--- src/rtl/oka_pkg.sv ---
// Shared constants, state encoding and helpers for the
// overlap-free Karatsuba GF(2) multipliers.
package oka_pkg;

  localparam int N  = 10;
  localparam int H  = N / 2;
  localparam int PW = N - 1;
  localparam int OW = 2 * N - 1;

  typedef enum logic [1:0] {
    IDLE,
    MUL,
    DONE
  } state_e;

  function automatic logic [H-1:0] split_half(
    input logic [N-1:0] v,
    input logic         odd
  );
    logic [H-1:0] r;
    r = '0;
    for (int i = 0; i < H; i++)
      r[i] = v[2*i + (odd ? 1 : 0)];
    return r;
  endfunction

  // Even output bits take P1 and x^2-shifted P4; odd bits take P2^P3.
  function automatic logic [OW-1:0] oka_combine(
    input logic [PW-1:0] p1,
    input logic [PW-1:0] p2,
    input logic [PW-1:0] p3,
    input logic [PW-1:0] p4
  );
    logic [OW-1:0] r;
    r = '0;
    r[0]    = p1[0];
    r[OW-1] = p4[PW-1];
    for (int i = 1; i < PW; i++)
      r[2*i] = p1[i] ^ p4[i-1];
    for (int i = 0; i < PW; i++)
      r[2*i+1] = p2[i] ^ p3[i];
    return r;
  endfunction

endpackage

--- src/rtl/clmul_5x5.sv ---
// Combinational H-by-H carry-less multiplier, shared across
// the four half-products of the sequential OKA.
module clmul_5x5
  import oka_pkg::*;
(
  input  logic [H-1:0]  i_a,
  input  logic [H-1:0]  i_b,
  output logic [PW-1:0] o_p
);

  always_comb begin
    o_p = '0;
    for (int i = 0; i < H; i++)
      for (int j = 0; j < H; j++)
        o_p[i+j] = o_p[i+j] ^ (i_a[i] & i_b[j]);
  end

endmodule

--- src/rtl/oka_seq_mul10.sv ---
// Sequential overlap-free Karatsuba 10-bit GF(2) multiplier:
// one 5x5 sub-multiplier time-shared over four cycles.
module oka_seq_mul10
  import oka_pkg::*;
(
  input  logic          clk,
  input  logic          rst_n,
  input  logic          in_valid,
  output logic          in_ready,
  input  logic [N-1:0]  a,
  input  logic [N-1:0]  b,
  output logic          out_valid,
  input  logic          out_ready,
  output logic [OW-1:0] out_data,
  output logic          busy
);

  state_e        r_state;
  state_e        w_next;
  logic [1:0]    r_cnt;
  logic [N-1:0]  r_a;
  logic [N-1:0]  r_b;
  logic [PW-1:0] r_p1;
  logic [PW-1:0] r_p2;
  logic [PW-1:0] r_p3;
  logic [PW-1:0] r_p4;
  logic [OW-1:0] r_out;

  logic [H-1:0]  w_ae;
  logic [H-1:0]  w_ao;
  logic [H-1:0]  w_be;
  logic [H-1:0]  w_bo;
  logic [H-1:0]  w_x;
  logic [H-1:0]  w_y;
  logic [PW-1:0] w_prod;
  logic          w_acc;
  logic          w_mul;

  assign w_ae = split_half(r_a, 1'b0);
  assign w_ao = split_half(r_a, 1'b1);
  assign w_be = split_half(r_b, 1'b0);
  assign w_bo = split_half(r_b, 1'b1);

  always_comb begin
    w_x = w_ae;
    w_y = w_be;
    unique case (r_cnt)
      2'd0: begin w_x = w_ae; w_y = w_be; end
      2'd1: begin w_x = w_ae; w_y = w_bo; end
      2'd2: begin w_x = w_ao; w_y = w_be; end
      2'd3: begin w_x = w_ao; w_y = w_bo; end
    endcase
  end

  clmul_5x5 u_mul (
    .i_a (w_x),
    .i_b (w_y),
    .o_p (w_prod)
  );

  assign w_acc = (r_state == IDLE) && in_valid;
  assign w_mul = (r_state == MUL);

  always_comb begin
    w_next = r_state;
    unique case (r_state)
      IDLE:    if (in_valid) w_next = MUL;
      MUL:     if (r_cnt == 2'd3) w_next = DONE;
      DONE:    if (out_ready) w_next = IDLE;
      default: w_next = IDLE;
    endcase
  end

  always_ff @(posedge clk or negedge rst_n) begin
    if (!rst_n) r_state <= IDLE;
    else        r_state <= w_next;
  end

  always_ff @(posedge clk or negedge rst_n) begin
    if (!rst_n) begin
      r_cnt <= '0;
      r_a   <= '0;
      r_b   <= '0;
      r_p1  <= '0;
      r_p2  <= '0;
      r_p3  <= '0;
      r_p4  <= '0;
      r_out <= '0;
    end else begin
      if (w_acc) begin
        r_a   <= a;
        r_b   <= b;
        r_cnt <= '0;
      end
      if (w_mul) begin
        r_cnt <= r_cnt + 2'd1;
        unique case (r_cnt)
          2'd0: r_p1 <= w_prod;
          2'd1: r_p2 <= w_prod;
          2'd2: r_p3 <= w_prod;
          2'd3: r_p4 <= w_prod;
        endcase
        // P4 is still in flight on the last edge; use it live.
        if (r_cnt == 2'd3)
          r_out <= oka_combine(r_p1, r_p2, r_p3, w_prod);
      end
    end
  end

  assign in_ready  = (r_state == IDLE);
  assign out_valid = (r_state == DONE);
  assign busy      = (r_state != IDLE);
  assign out_data  = r_out;

endmodule

--- config.mk ---
export PLATFORM = asap7
export DESIGN_NAME = oka_seq_mul10
export DESIGN_NICKNAME = d
export VERILOG_FILES = /design/src/rtl/oka_pkg.sv /design/src/rtl/clmul_5x5.sv /design/src/rtl/oka_seq_mul10.sv
export SDC_FILE = /design/constraint.sdc
export NUM_CORES = 1
export LEC_CHECK = 0
export ABC_AREA = 1
export ABC_CLOCK_PERIOD_IN_PS = 730
export BUFFER_PORTS_ARGS = -buffer_cell BUFx2_ASAP7_75t_R
export CORE_AREA = 1 1 15.4 15.6
export CORNER = TC
export DETAILED_ROUTE_END_ITERATION = 6
export DIE_AREA = 0 0 16.4 16.6
export PLACE_DENSITY = 0.51
export SLEW_MARGIN = 30
export SYNTH_ARGS = -nofsm -noshare
export SYNTH_HDL_FRONTEND = slang
export SYNTH_HIERARCHICAL = 1
export SYNTH_MINIMUM_KEEP_SIZE = 0
export SYNTH_SLANG_ARGS = --single-unit
--- constraint.sdc ---
# times in ps, capacitances in fF
create_clock -name clk -period 730 [get_ports clk]
set_input_delay 73 -clock clk [delete_from_list [all_inputs] [get_ports clk]]
set_output_delay 73 -clock clk [all_outputs]
set_load 2 [all_outputs]
Yosys cells after proc, flatten, opt, wreduce, memory -nomap -nowiden
Index checks and enable logic that the tools add are counted.
{ "totals": {"latchBits": 0, "romBits": 0, "out_inout_bits": 22, "ram_bits": 0, "memories": 0, "input_bits": 24, "register_bits": 70, "wordCells": 97} }
{ "classes": {"n_lt_le_gt_ge": 0, "reduce_logical": 14, "addsub": 1, "n_mux": 8, "n_mul": 0, "n_eq_ne": 8, "n_div": 0, "shift": 0, "n_bitwise": 58} }
{ "op_table": {"columns": ["op", "n"], "rows": [
  ["1-bit XOR", 33],
  ["1-bit AND", 25],
  ["5-bit case mux with 2 select lines", 2],
  ["2-bit two-way mux", 5],
  ["2-bit AND reduction", 4],
  ["2-bit OR reduction", 4],
  ["2-bit == test, second input constant", 3],
  ["2-bit case mux with 3 select lines", 1],
  ["2-bit by 1-bit == test with 1-bit output, second input constant", 2],
  ["2-bit zero test", 2],
  ["2-bit by 1-bit != test with 1-bit output, second input constant", 2],
  ["2-bit nonzero test", 2],
  ["3-bit AND reduction", 1],
  ["2-bit by 1-bit adder with 2-bit output, second input constant", 1],
  ["2-bit != test, second input constant", 1],
  ["1-bit logical AND", 1]
]} }

Depth between registers and ports, before layout
Gate-level depths: netlist of run 1.
{ "depth": {"word_depth": 9, "depth_mapped": 12, "depth_no_buf": 9} }

By module
Netlist of run 1, hierarchy kept.
{ "modules_own_cells": {"columns": ["mod", "seq_area_each_um2", "n_inst", "area_per_inst_um2", "cells_each"], "rows": [
  ["oka_seq_mul10", 26.536, 1, 54.777, 347],
  ["clmul_5x5", 0.000, 1, 6.401, 53]
]} }

Worst setup path before layout of run 1
Ideal clock, no wire load.
{ "synth_path": {"path_type": "reg2reg", "from": "register r_cnt[1]", "to": "register r_out[10] (netlist: out_data[10])", "t_arrival_ps": 323.0, "slack_ps": 383.2, "n_path_buf": 2, "t_required_ps": 706.2, "synth_period_minus_slack_ps": 346.8, "path_stages_with_launch": 12, "setup_ps": 23.8, "cell_sequence": "DFFASRHQNx1 > BUFx3 > INVx3 > BUFx2 > AOI21x1 > NAND2x2 > XOR2x1 > NAND2x1 > AOI21x1 > NOR2x2 > XOR2x2 > OAI21x1"} }
{ "synth_via": {"word_cells_on_any_way": 21, "cone_classes": "3 x eq/ne; 2 x mux; 10 x bitwise; 6 x reduce/logical"} }
{ "synth_lines": {"columns": ["element", "line", "rtl"], "rows": [
  ["start: declaration", "oka_seq_mul10.sv:20", "logic [1:0] r_cnt;"],
  ["start signal: assignment", "oka_seq_mul10.sv:96", "r_cnt <= r_cnt + 2'd1;"],
  ["2-bit by 1-bit == test with 1-bit output, or another cell as far along", "oka_seq_mul10.sv:47", "unique case (r_cnt)"],
  ["2-bit OR reduction (no source line)", null, null],
  ["5-bit case mux with 2 select lines *", "oka_seq_mul10.sv:47", null],
  ["via w_x[2]", "oka_seq_mul10.sv:33", "logic [H-1:0] w_x;"],
  ["1-bit AND *", "clmul_5x5.sv:15", "o_p[i+j] = o_p[i+j] ^ (i_a[i] & i_b[j]);"],
  ["1-bit XOR * (3 in a row)", "clmul_5x5.sv:15", null],
  ["via w_prod[4]", "oka_seq_mul10.sv:35", "logic [PW-1:0] w_prod;"],
  ["1-bit XOR *", "oka_pkg.sv:39", "r[2*i] = p1[i] ^ p4[i-1];"],
  ["end signal: assignment", "oka_seq_mul10.sv:105", "r_out <= oka_combine(r_p1, r_p2, r_p3, w_prod);"],
  ["end: declaration", "oka_seq_mul10.sv:27", "logic [OW-1:0] r_out;"]
]} }
Mark *: on every way through the listed nets, which the timed path passes. The rest lies on a longest branch.
A chain may end at the register's enable or synchronous reset.

Worst setup path in the final report of run 1
{ "layout_path": {"from": "register r_cnt[1]", "to": "register r_out[10] (netlist: out_data[10])"} }
{ "layout_via": {"word_cells_on_any_way": 21, "cone_classes": "3 x eq/ne; 2 x mux; 10 x bitwise; 6 x reduce/logical"} }
{ "layout_lines": {"columns": ["element", "line"], "rows": [
  ["2-bit by 1-bit == test with 1-bit output, or another cell as far along", "oka_seq_mul10.sv:47"],
  ["2-bit OR reduction (no source line)", null],
  ["5-bit case mux with 2 select lines *", "oka_seq_mul10.sv:47"],
  ["via w_x[3]", "oka_seq_mul10.sv:33"],
  ["1-bit AND *", "clmul_5x5.sv:15"],
  ["1-bit XOR * (2 in a row)", "clmul_5x5.sv:15"],
  ["via w_prod[4]", "oka_seq_mul10.sv:35"],
  ["1-bit XOR *", "oka_pkg.sv:39"]
]} }
Marks and branches as above.

==> reports/results.env, run 1 <==
DRCVIOLATIONCOUNT=0
POST_ROUTE_CELLS_DRIVE_ABOVE_1_SHARE=0.2495
WORST_HOLD_PATH_TYPE='in -> async'
RSZ_0062_RAISED_AFTER_GLOBAL_ROUTING='no'
DIE_W_UM=16.40
CTS_BUF_COUNT=9
TIMING.RR.END='out_data[10]$_DFFE_PN0P_'
CTS_MAX_PATH_BUFS=2
POSTSYNTHREGISTERBITS=70
INITIAL_UTILIZATION=0.2976
CTS.SINK_COUNT=70
WORSTPATHARRIVAL_PS=418
LAYOUT.NETS=532
HOLD_WS_PS=25.54
FILLERINSTANCES=1005
SETUP-TNS-FINAL_PS=0
IO_BUFFERS=45
CTSHTREEMAXLEVEL=3
REG2REG_FROM='r_cnt[1]$_DFFE_PN0P_'
ROUTED_WIRELENGTH_UM=999
POSTCTSSETUPREPAIRBUFS=0
VIOLATION_COUNT_AFTER_THE_FIRST_DETAILED_ROUTING_ITERATION=54
WIRE_LENGTH_OF_THE_FIRST_GLOBAL_ROUTING_PASS_UM=1664
VIA_COUNT=3455
PLACE.GP.CONGESTION=0.5120
NUMBER_OF_GLOBAL_ROUTE_VIAS_BEFORE_REPAIR=3325
AREA_GROW_SYN2LAYOUT_PCT=15.49
DOMINANTREGCELLSYNTH='DFFASRHQNx1'
FINAL_CRITICAL_PATH_SHARE_OF_THE_CLOCK_PERIOD=0.5135
SYN-CELL-AREA_UM2=61.18
R2R_SLACK_PS=355
GRT_UTIL_ALL_LAYERS=0.04841
STDCELL_COUNT=619
WIRE_PER_INST_UM=1.614
FIRSTDRTPASSITERS=2
OUTCOME='completed'
DRTANTENNAVIOLNETS=0
NUMBER_OF_DIODES_ADDED_FOR_ANTENNA_FIXING=0
FP.COREAREA_UM2=205.5
ROUTED-WL-M4_UM=60
HOLDBUFCOUNTCTS=0
DETAILEDPLACE.WORSTSLACK_PS=355.7
POST_DRT_VIA_CELL_RATIO=5.582
PLACE.DETAILED.INSTANCES=601
CP.REQUIRED_PS=773
ROWS=53
WORST-SETUP-PATH-TYPE='reg -> reg'
DIE-AREA_UM2=272.2
PATH_MAX_FANOUT=24
CTS.ROOT.BUFFER_CELL='BUFx4'
WORST_SLACK_PS=355.1
POST_SYNTH_INST_COUNT=400
DIE_H_UM=16.60
WORSTMARGINPINSLEW_PS=185.1
TIMING.FINAL.HOLD_VIOLATIONS=0
SYNTH.AVG_CELL_AREA_UM2=0.1529
SYNTH_SEQ_AREA_SHARE=0.4337
CLOCK_PIN_SLEW_WORST_SETUP_AND_HOLD_PATHS_PS=23
M2_LENGTH_UM=411
CLOCK.FMAX_GHz=2.667
CTSRESIZECOUNT=0
RELSLEWSLACK=0.4217
HPWL_UM=702.8
NUMBER_OF_LIBRARY_CELL_TYPES_MAPPED_BY_SYNTHESIS=28
CTS_TREE='done'
GRT_REMAINING_OVERFLOW=0
SYNTH.YOSYS.WARNINGS=33
CP-END-KIND='flop'
CRITPATHLAUNCHTYPE='flop'
CAP_VIOLATIONS=0
M3WIRELENGTH_UM=502
PERIOD_NEEDED_PS=374.9
SETUP_VIOL_COUNT_FINAL=0
ASYNCSETRESETFLOPFRACSYNTH=1.000
DESIGN.PORTCOUNT=46
FINAL.SETUP_SKEW_PS=3.896
R2R_CELLS=10
SLEW_VIOLATIONS=0
CLKLATENCYLATEPIN_PS=63
MAXIMUM_NUMBER_OF_PINS_ON_ONE_NET_BEFORE_GLOBAL_ROUTE_REPAIR=71
worst max-delay path: stages (launching register included):
cell and delay (ps):
DFFASRHQNx1 70, BUFx3 56, AND2x2 40, AOI21x1 34, NAND2x2 21, XOR2x1 32
NAND2x1 19, AOI21x1 17, NOR2x2 19, XOR2x2 30, OAI21x1 11
cell families after synthesis:
kind of cell	after synthesis	share of synthesized area
compound gates	91	0.1685
xor+xnor	33	0.08746
buf+inv	77	0.08651
flops	70	0.4337
other cells	1	0.0007150
simple gates	128	0.2231
final cells by class:
type,count,area [µm²],area share
multi-input combinational,252,29.31,0.4148
clock buffer,15,1.823,0.02579
timing repair buffer,51,4.214,0.05964
clock inverter,1,0.1021,0.001444
tie,70,3.062,0.04333
sequential,70,26.54,0.3756
inverter,54,2.522,0.03570
tap,106,3.091,0.04375
metrics by stage:
stage	util	instance area [µm²]
final	0.3437	70.65
after global routing	0.3437	70.65
after CTS	0.3409	70.07
after detailed placement	0.3315	68.15
after global placement	0.3315	68.15
after floorplan	-	64.20
layer usage:
| metal | global-route usage | share of wire | vias up |
|---|---|---|---|
| M1 | - | - | 1378 |
| M2 | 0.1107 | 0.41 | 1924 |
| M3 | 0.09370 | 0.50 | 123 |
| M4 | 0.01854 | 0.060 | 30 |
| M5 | 0.01445 | 0.024 | 0 |
| M6 | 0 | 0 | 0 |
| M7 | 0 | 0 | - |
worst max path at each step:
stage / start / to / depth (start not counted)
after global placement: r_cnt[1]$_DFFE_PN0P_ / out_data[10]$_DFFE_PN0P_ / 10
after floorplan: r_cnt[1]$_DFFE_PN0P_ / out_data[10]$_DFFE_PN0P_ / 11
after detailed placement: r_cnt[1]$_DFFE_PN0P_ / out_data[10]$_DFFE_PN0P_ / 10
final: r_cnt[1]$_DFFE_PN0P_ / out_data[10]$_DFFE_PN0P_ / 10
after global routing: r_cnt[1]$_DFFE_PN0P_ / out_data[10]$_DFFE_PN0P_ / 10
after CTS: r_cnt[1]$_DFFE_PN0P_ / out_data[10]$_DFFE_PN0P_ / 10
cell usage after synthesis (4+ instances only):
library cell  number  area, µm²
AND2x2            16      1.400
AO21x1            11     0.9623
AOI21x1           30      3.499
BUFx2              8     0.5832
BUFx3              4     0.3499
BUFx6f             9      1.312
DFFASRHQNx1       70      26.54
INVx1             50      2.187
NAND2x1           59      5.161
NAND2x2            7      1.021
NOR2x1            20      1.750
NOR3x1            18      2.887
OAI21x1           49      5.715
XNOR2x2            9      1.443
XOR2x2            20      3.208
cell usage in the layout, fill, tap and decap left out, types with 3 or more instances in the layout:
cell type | netlist | routed
XOR2x2 | 20 | 20
XNOR2x2 | 9 | 9
TIEHIx1 | 1 | 70
NOR3x1 | 18 | 18
BUFx2 | 8 | 47
NOR2x2 | 3 | 3
BUFx4 | 0 | 9
INVx1 | 50 | 50
NAND2x2 | 7 | 7
AND2x2 | 16 | 16
NOR2x1 | 20 | 20
AOI21x1 | 30 | 30
NAND2x1 | 59 | 59
BUFx3 | 4 | 4
AO21x1 | 11 | 11
OAI21x1 | 49 | 49
DFFASRHQNx1 | 70 | 70
state kept, by name (all words and copies together) (netlist names):
signal	cells
r_b	10
r_p2	9
out_data	19
r_a	10
r_p3	9
r_cnt	2
r_state	2
r_p1	9
Power of run 1 is not shown: default switching activity piles up to over one toggle a cycle in this logic, so the estimate is an artifact.
==> inputs of run 2 (changes only) <==
--- a/config.mk
+++ b/config.mk
@@ -6,13 +6,13 @@
 export NUM_CORES = 1
 export LEC_CHECK = 0
 export ABC_AREA = 1
-export ABC_CLOCK_PERIOD_IN_PS = 730
+export ABC_CLOCK_PERIOD_IN_PS = 330
 export BUFFER_PORTS_ARGS = -buffer_cell BUFx2_ASAP7_75t_R
 export CORE_AREA = 1 1 15.4 15.6
 export CORNER = TC
 export DETAILED_ROUTE_END_ITERATION = 6
 export DIE_AREA = 0 0 16.4 16.6
-export PLACE_DENSITY = 0.51
+export PLACE_DENSITY = 0.52
 export SLEW_MARGIN = 30
 export SYNTH_ARGS = -nofsm -noshare
 export SYNTH_HDL_FRONTEND = slang
==> constraint.sdc (replaced) <==
# times in ps, capacitances in fF
create_clock -name clk -period 330 [get_ports clk]
set_input_delay 33 -clock clk [delete_from_list [all_inputs] [get_ports clk]]
set_output_delay 33 -clock clk [all_outputs]
set_load 2 [all_outputs]
==> reports/results.env, run 2 (synthesized netlist as in run 1, its figures left out) <==
OUTCOME='completed'
CP.REQUIRED_PS=377  # -396 ps
MAXIMUM_NUMBER_OF_PINS_ON_ONE_NET_BEFORE_GLOBAL_ROUTE_REPAIR=44  # -38%
CRITPATHLAUNCHTYPE='flop'
POST_DRT_VIA_CELL_RATIO=5.465  # -2.1%
M3WIRELENGTH_UM=542  # +8.0%
FINAL_CRITICAL_PATH_SHARE_OF_THE_CLOCK_PERIOD=0.9355  # +0.4220
DRTANTENNAVIOLNETS=0  # unchanged
POST_ROUTE_CELLS_DRIVE_ABOVE_1_SHARE=0.3088  # +0.05928
SETUP_VIOL_COUNT_FINAL=0  # unchanged
NUMBER_OF_DIODES_ADDED_FOR_ANTENNA_FIXING=0  # unchanged
ROUTED_WIRELENGTH_UM=1067  # +6.8%
AREA_GROW_SYN2LAYOUT_PCT=20.80
CP-END-KIND='flop'
FILLERINSTANCES=1030  # +2.5%
CP.BUFFERS_INVERTERS=2  # +1
CLOCK_PIN_SLEW_WORST_SETUP_AND_HOLD_PATHS_PS=23  # about the same
PERIOD_NEEDED_PS=308.7  # -66.16 ps
ROUTED-WL-M4_UM=61  # +1.7%
DR.MAX_LAYER_USED='M5'
NUMBER_OF_GLOBAL_ROUTE_VIAS_BEFORE_REPAIR=3582  # +7.7%
M2_LENGTH_UM=437  # +6.3%
INITIAL_UTILIZATION=0.2976  # unchanged
HOLD_WS_PS=4.718  # -20.82 ps
PATH_MAX_FANOUT=6  # -75%
PLACED_CELL_AREA_UM2=69.63  # +2.2%
WORSTPATHARRIVAL_PS=355  # -63 ps
IO_BUFFERS=45  # unchanged
WIRE_PER_INST_UM=1.609  # -0.28%
WORSTMARGINPINSLEW_PS=141.2  # -43.88 ps
FINAL.SETUP_SKEW_PS=3.440  # -0.4562 ps
CRITICAL-PATH-TOP-DELAY-FAMILY='XOR/XNOR gates'
ROWS=53  # unchanged
PLACE.DETAILED.INSTANCES=616  # +2.5%
DIE_H_UM=16.60  # unchanged
CTSHTREEMAXLEVEL=3  # unchanged
STDCELL_COUNT=663  # +7.1%
CTS_MAX_PATH_BUFS=2  # unchanged
WIRE_LENGTH_OF_THE_FIRST_GLOBAL_ROUTING_PASS_UM=1789  # +7.5%
CRIT_CHAIN='BUFx3, BUFx3, AND2x2, AOI21x1, NAND2x1, XOR2x2, XOR2x2, XOR2x2, OAI21x1'
FIRSTDRTPASSITERS=3  # +1
CLOCK.FMAX_GHz=3.239  # +21%
SETUP-TNS-FINAL_PS=0  # unchanged
COMMONEST_NON_FILL_NON_TAP_CELLS_IN_THE_LAYOUT='73 x BUFx2, 70 x DFFASRHQNx1, 70 x TIEHIx1'
TIMING.FINAL.HOLD_VIOLATIONS=0  # unchanged
RSZ_0062_RAISED_AFTER_GLOBAL_ROUTING='no'
FINAL_AREA_UM2=73.91  # +4.6%
DIE_W_UM=16.40  # unchanged
CRITICAL-PATH-MAX-STAGE-DELAY_PS=58  # -13 ps
FP.COREAREA_UM2=205.5  # unchanged
SLEW_VIOLATIONS=0  # unchanged
WORST_HOLD_PATH_TYPE='in -> reg'
WORST-SETUP-PATH-TYPE='reg -> reg'
CRITPATHSLOWESTCELL='DFFASRHQNx1'
LAYOUT.NETS=576  # +8.3%
CTS.ROOT.BUFFER_CELL='BUFx4'
CTS_TREE='done'
MOSTFREQUENTLAYOUTCELL='BUFx2'
NUMBER_OF_FLIP_FLOPS_UNDER_THE_LARGEST_REGISTER_NAME=19  # unchanged
DIE-AREA_UM2=272.2  # unchanged
PLACE.GP.CONGESTION=0.5217  # +1.9%
RELSLEWSLACK=0.5588  # +0.1371
CTS.SINK_COUNT=70  # unchanged
GRT_UTIL_ALL_LAYERS=0.05191  # +0.003495
CTS_BUF_COUNT=9  # unchanged
HPWL_UM=789.6  # +12%
CRITICAL-PATH-TOP-CELL-BY-COUNT='XOR2x2'
VIOLATION_COUNT_AFTER_THE_FIRST_DETAILED_ROUTING_ITERATION=58  # +7.4%
GRT_REMAINING_OVERFLOW=0  # unchanged
CAP_VIOLATIONS=0  # unchanged
DRCVIOLATIONCOUNT=0  # unchanged
VIA_COUNT=3623  # +4.9%
CTSRESIZECOUNT=0  # unchanged
DESIGN.PORTCOUNT=46  # unchanged
CLKLATENCYLATEPIN_PS=64  # about the same
## run 2: cell count changes in the layout (fill, tap and decap cells not counted)
cell	delta
BUFx10	+1
BUFx12f	-1
BUFx16f	-1
BUFx2	+26
BUFx3	+15
BUFx6f	+3
BUFx8	-1
INVx3	+2
INVx5	-1
INVx6	+1
## run 2: worst min-delay path, stage by stage
cell and delay, ps:
BUFx2 15, BUFx2 17, NAND2x1 12, OAI21x1 8
## run 2: layer usage
layer	GRT usage	vias up
M1	-	1465
M6	0	0
M4	0.02321	32
M3	0.1025	97
M2	0.1144	2029
M5	0.01386	0
M7	0	-
## run 2: worst paths after layout
check,from,end,slack (ps),cells past startpoint
setup reg to reg,r_cnt[0]$_DFFE_PN0P_,out_data[8]$_DFFE_PN0P_,21,9
hold / removal,b[0],r_b[0]$_DFFE_PN0P_,5,4
min in group asynchronous,rst_n,r_a[7]$_DFFE_PN0P_,16,3
setup / recovery,r_cnt[0]$_DFFE_PN0P_,out_data[8]$_DFFE_PN0P_,21,9
hold reg to reg,r_a[6]$_DFFE_PN0P_,r_a[6]$_DFFE_PN0P_,54,1
max in group asynchronous,rst_n,r_p3[0]$_DFFE_PN0P_,217,4
## run 2: cell type report
class                   instances  area (µm²)  area share
multi-input cells             252       29.31      0.3965
inverters                      54       2.522     0.03413
clock buffers                  13       1.706     0.02308
clock inverters                 3      0.2624    0.003551
tie cells                      70       3.062     0.04143
repair buffers                 95       7.421      0.1004
flip-flops and latches         70       26.54      0.3590
well taps                     106       3.091     0.04182
## run 2: through the flow
step	setup slack, ps	util
6_report	21.27	0.3596
3_3_place_gp	9.645	0.3388
5_1_grt	10.65	0.3596
3_5_place_dp	3.536	0.3388
4_1_cts	4.431	0.3565
2_1_floorplan	1.064	-
## run 2: timing repair
action | 4_1_cts | 5_1_grt
endpoints found under the hold margin | 49 | 5
endpoints found under the setup margin | 0 | 3
setup buffers | 0 | 3
hold buffers | 23 | 5
Power of run 2 is left out for the same reason.
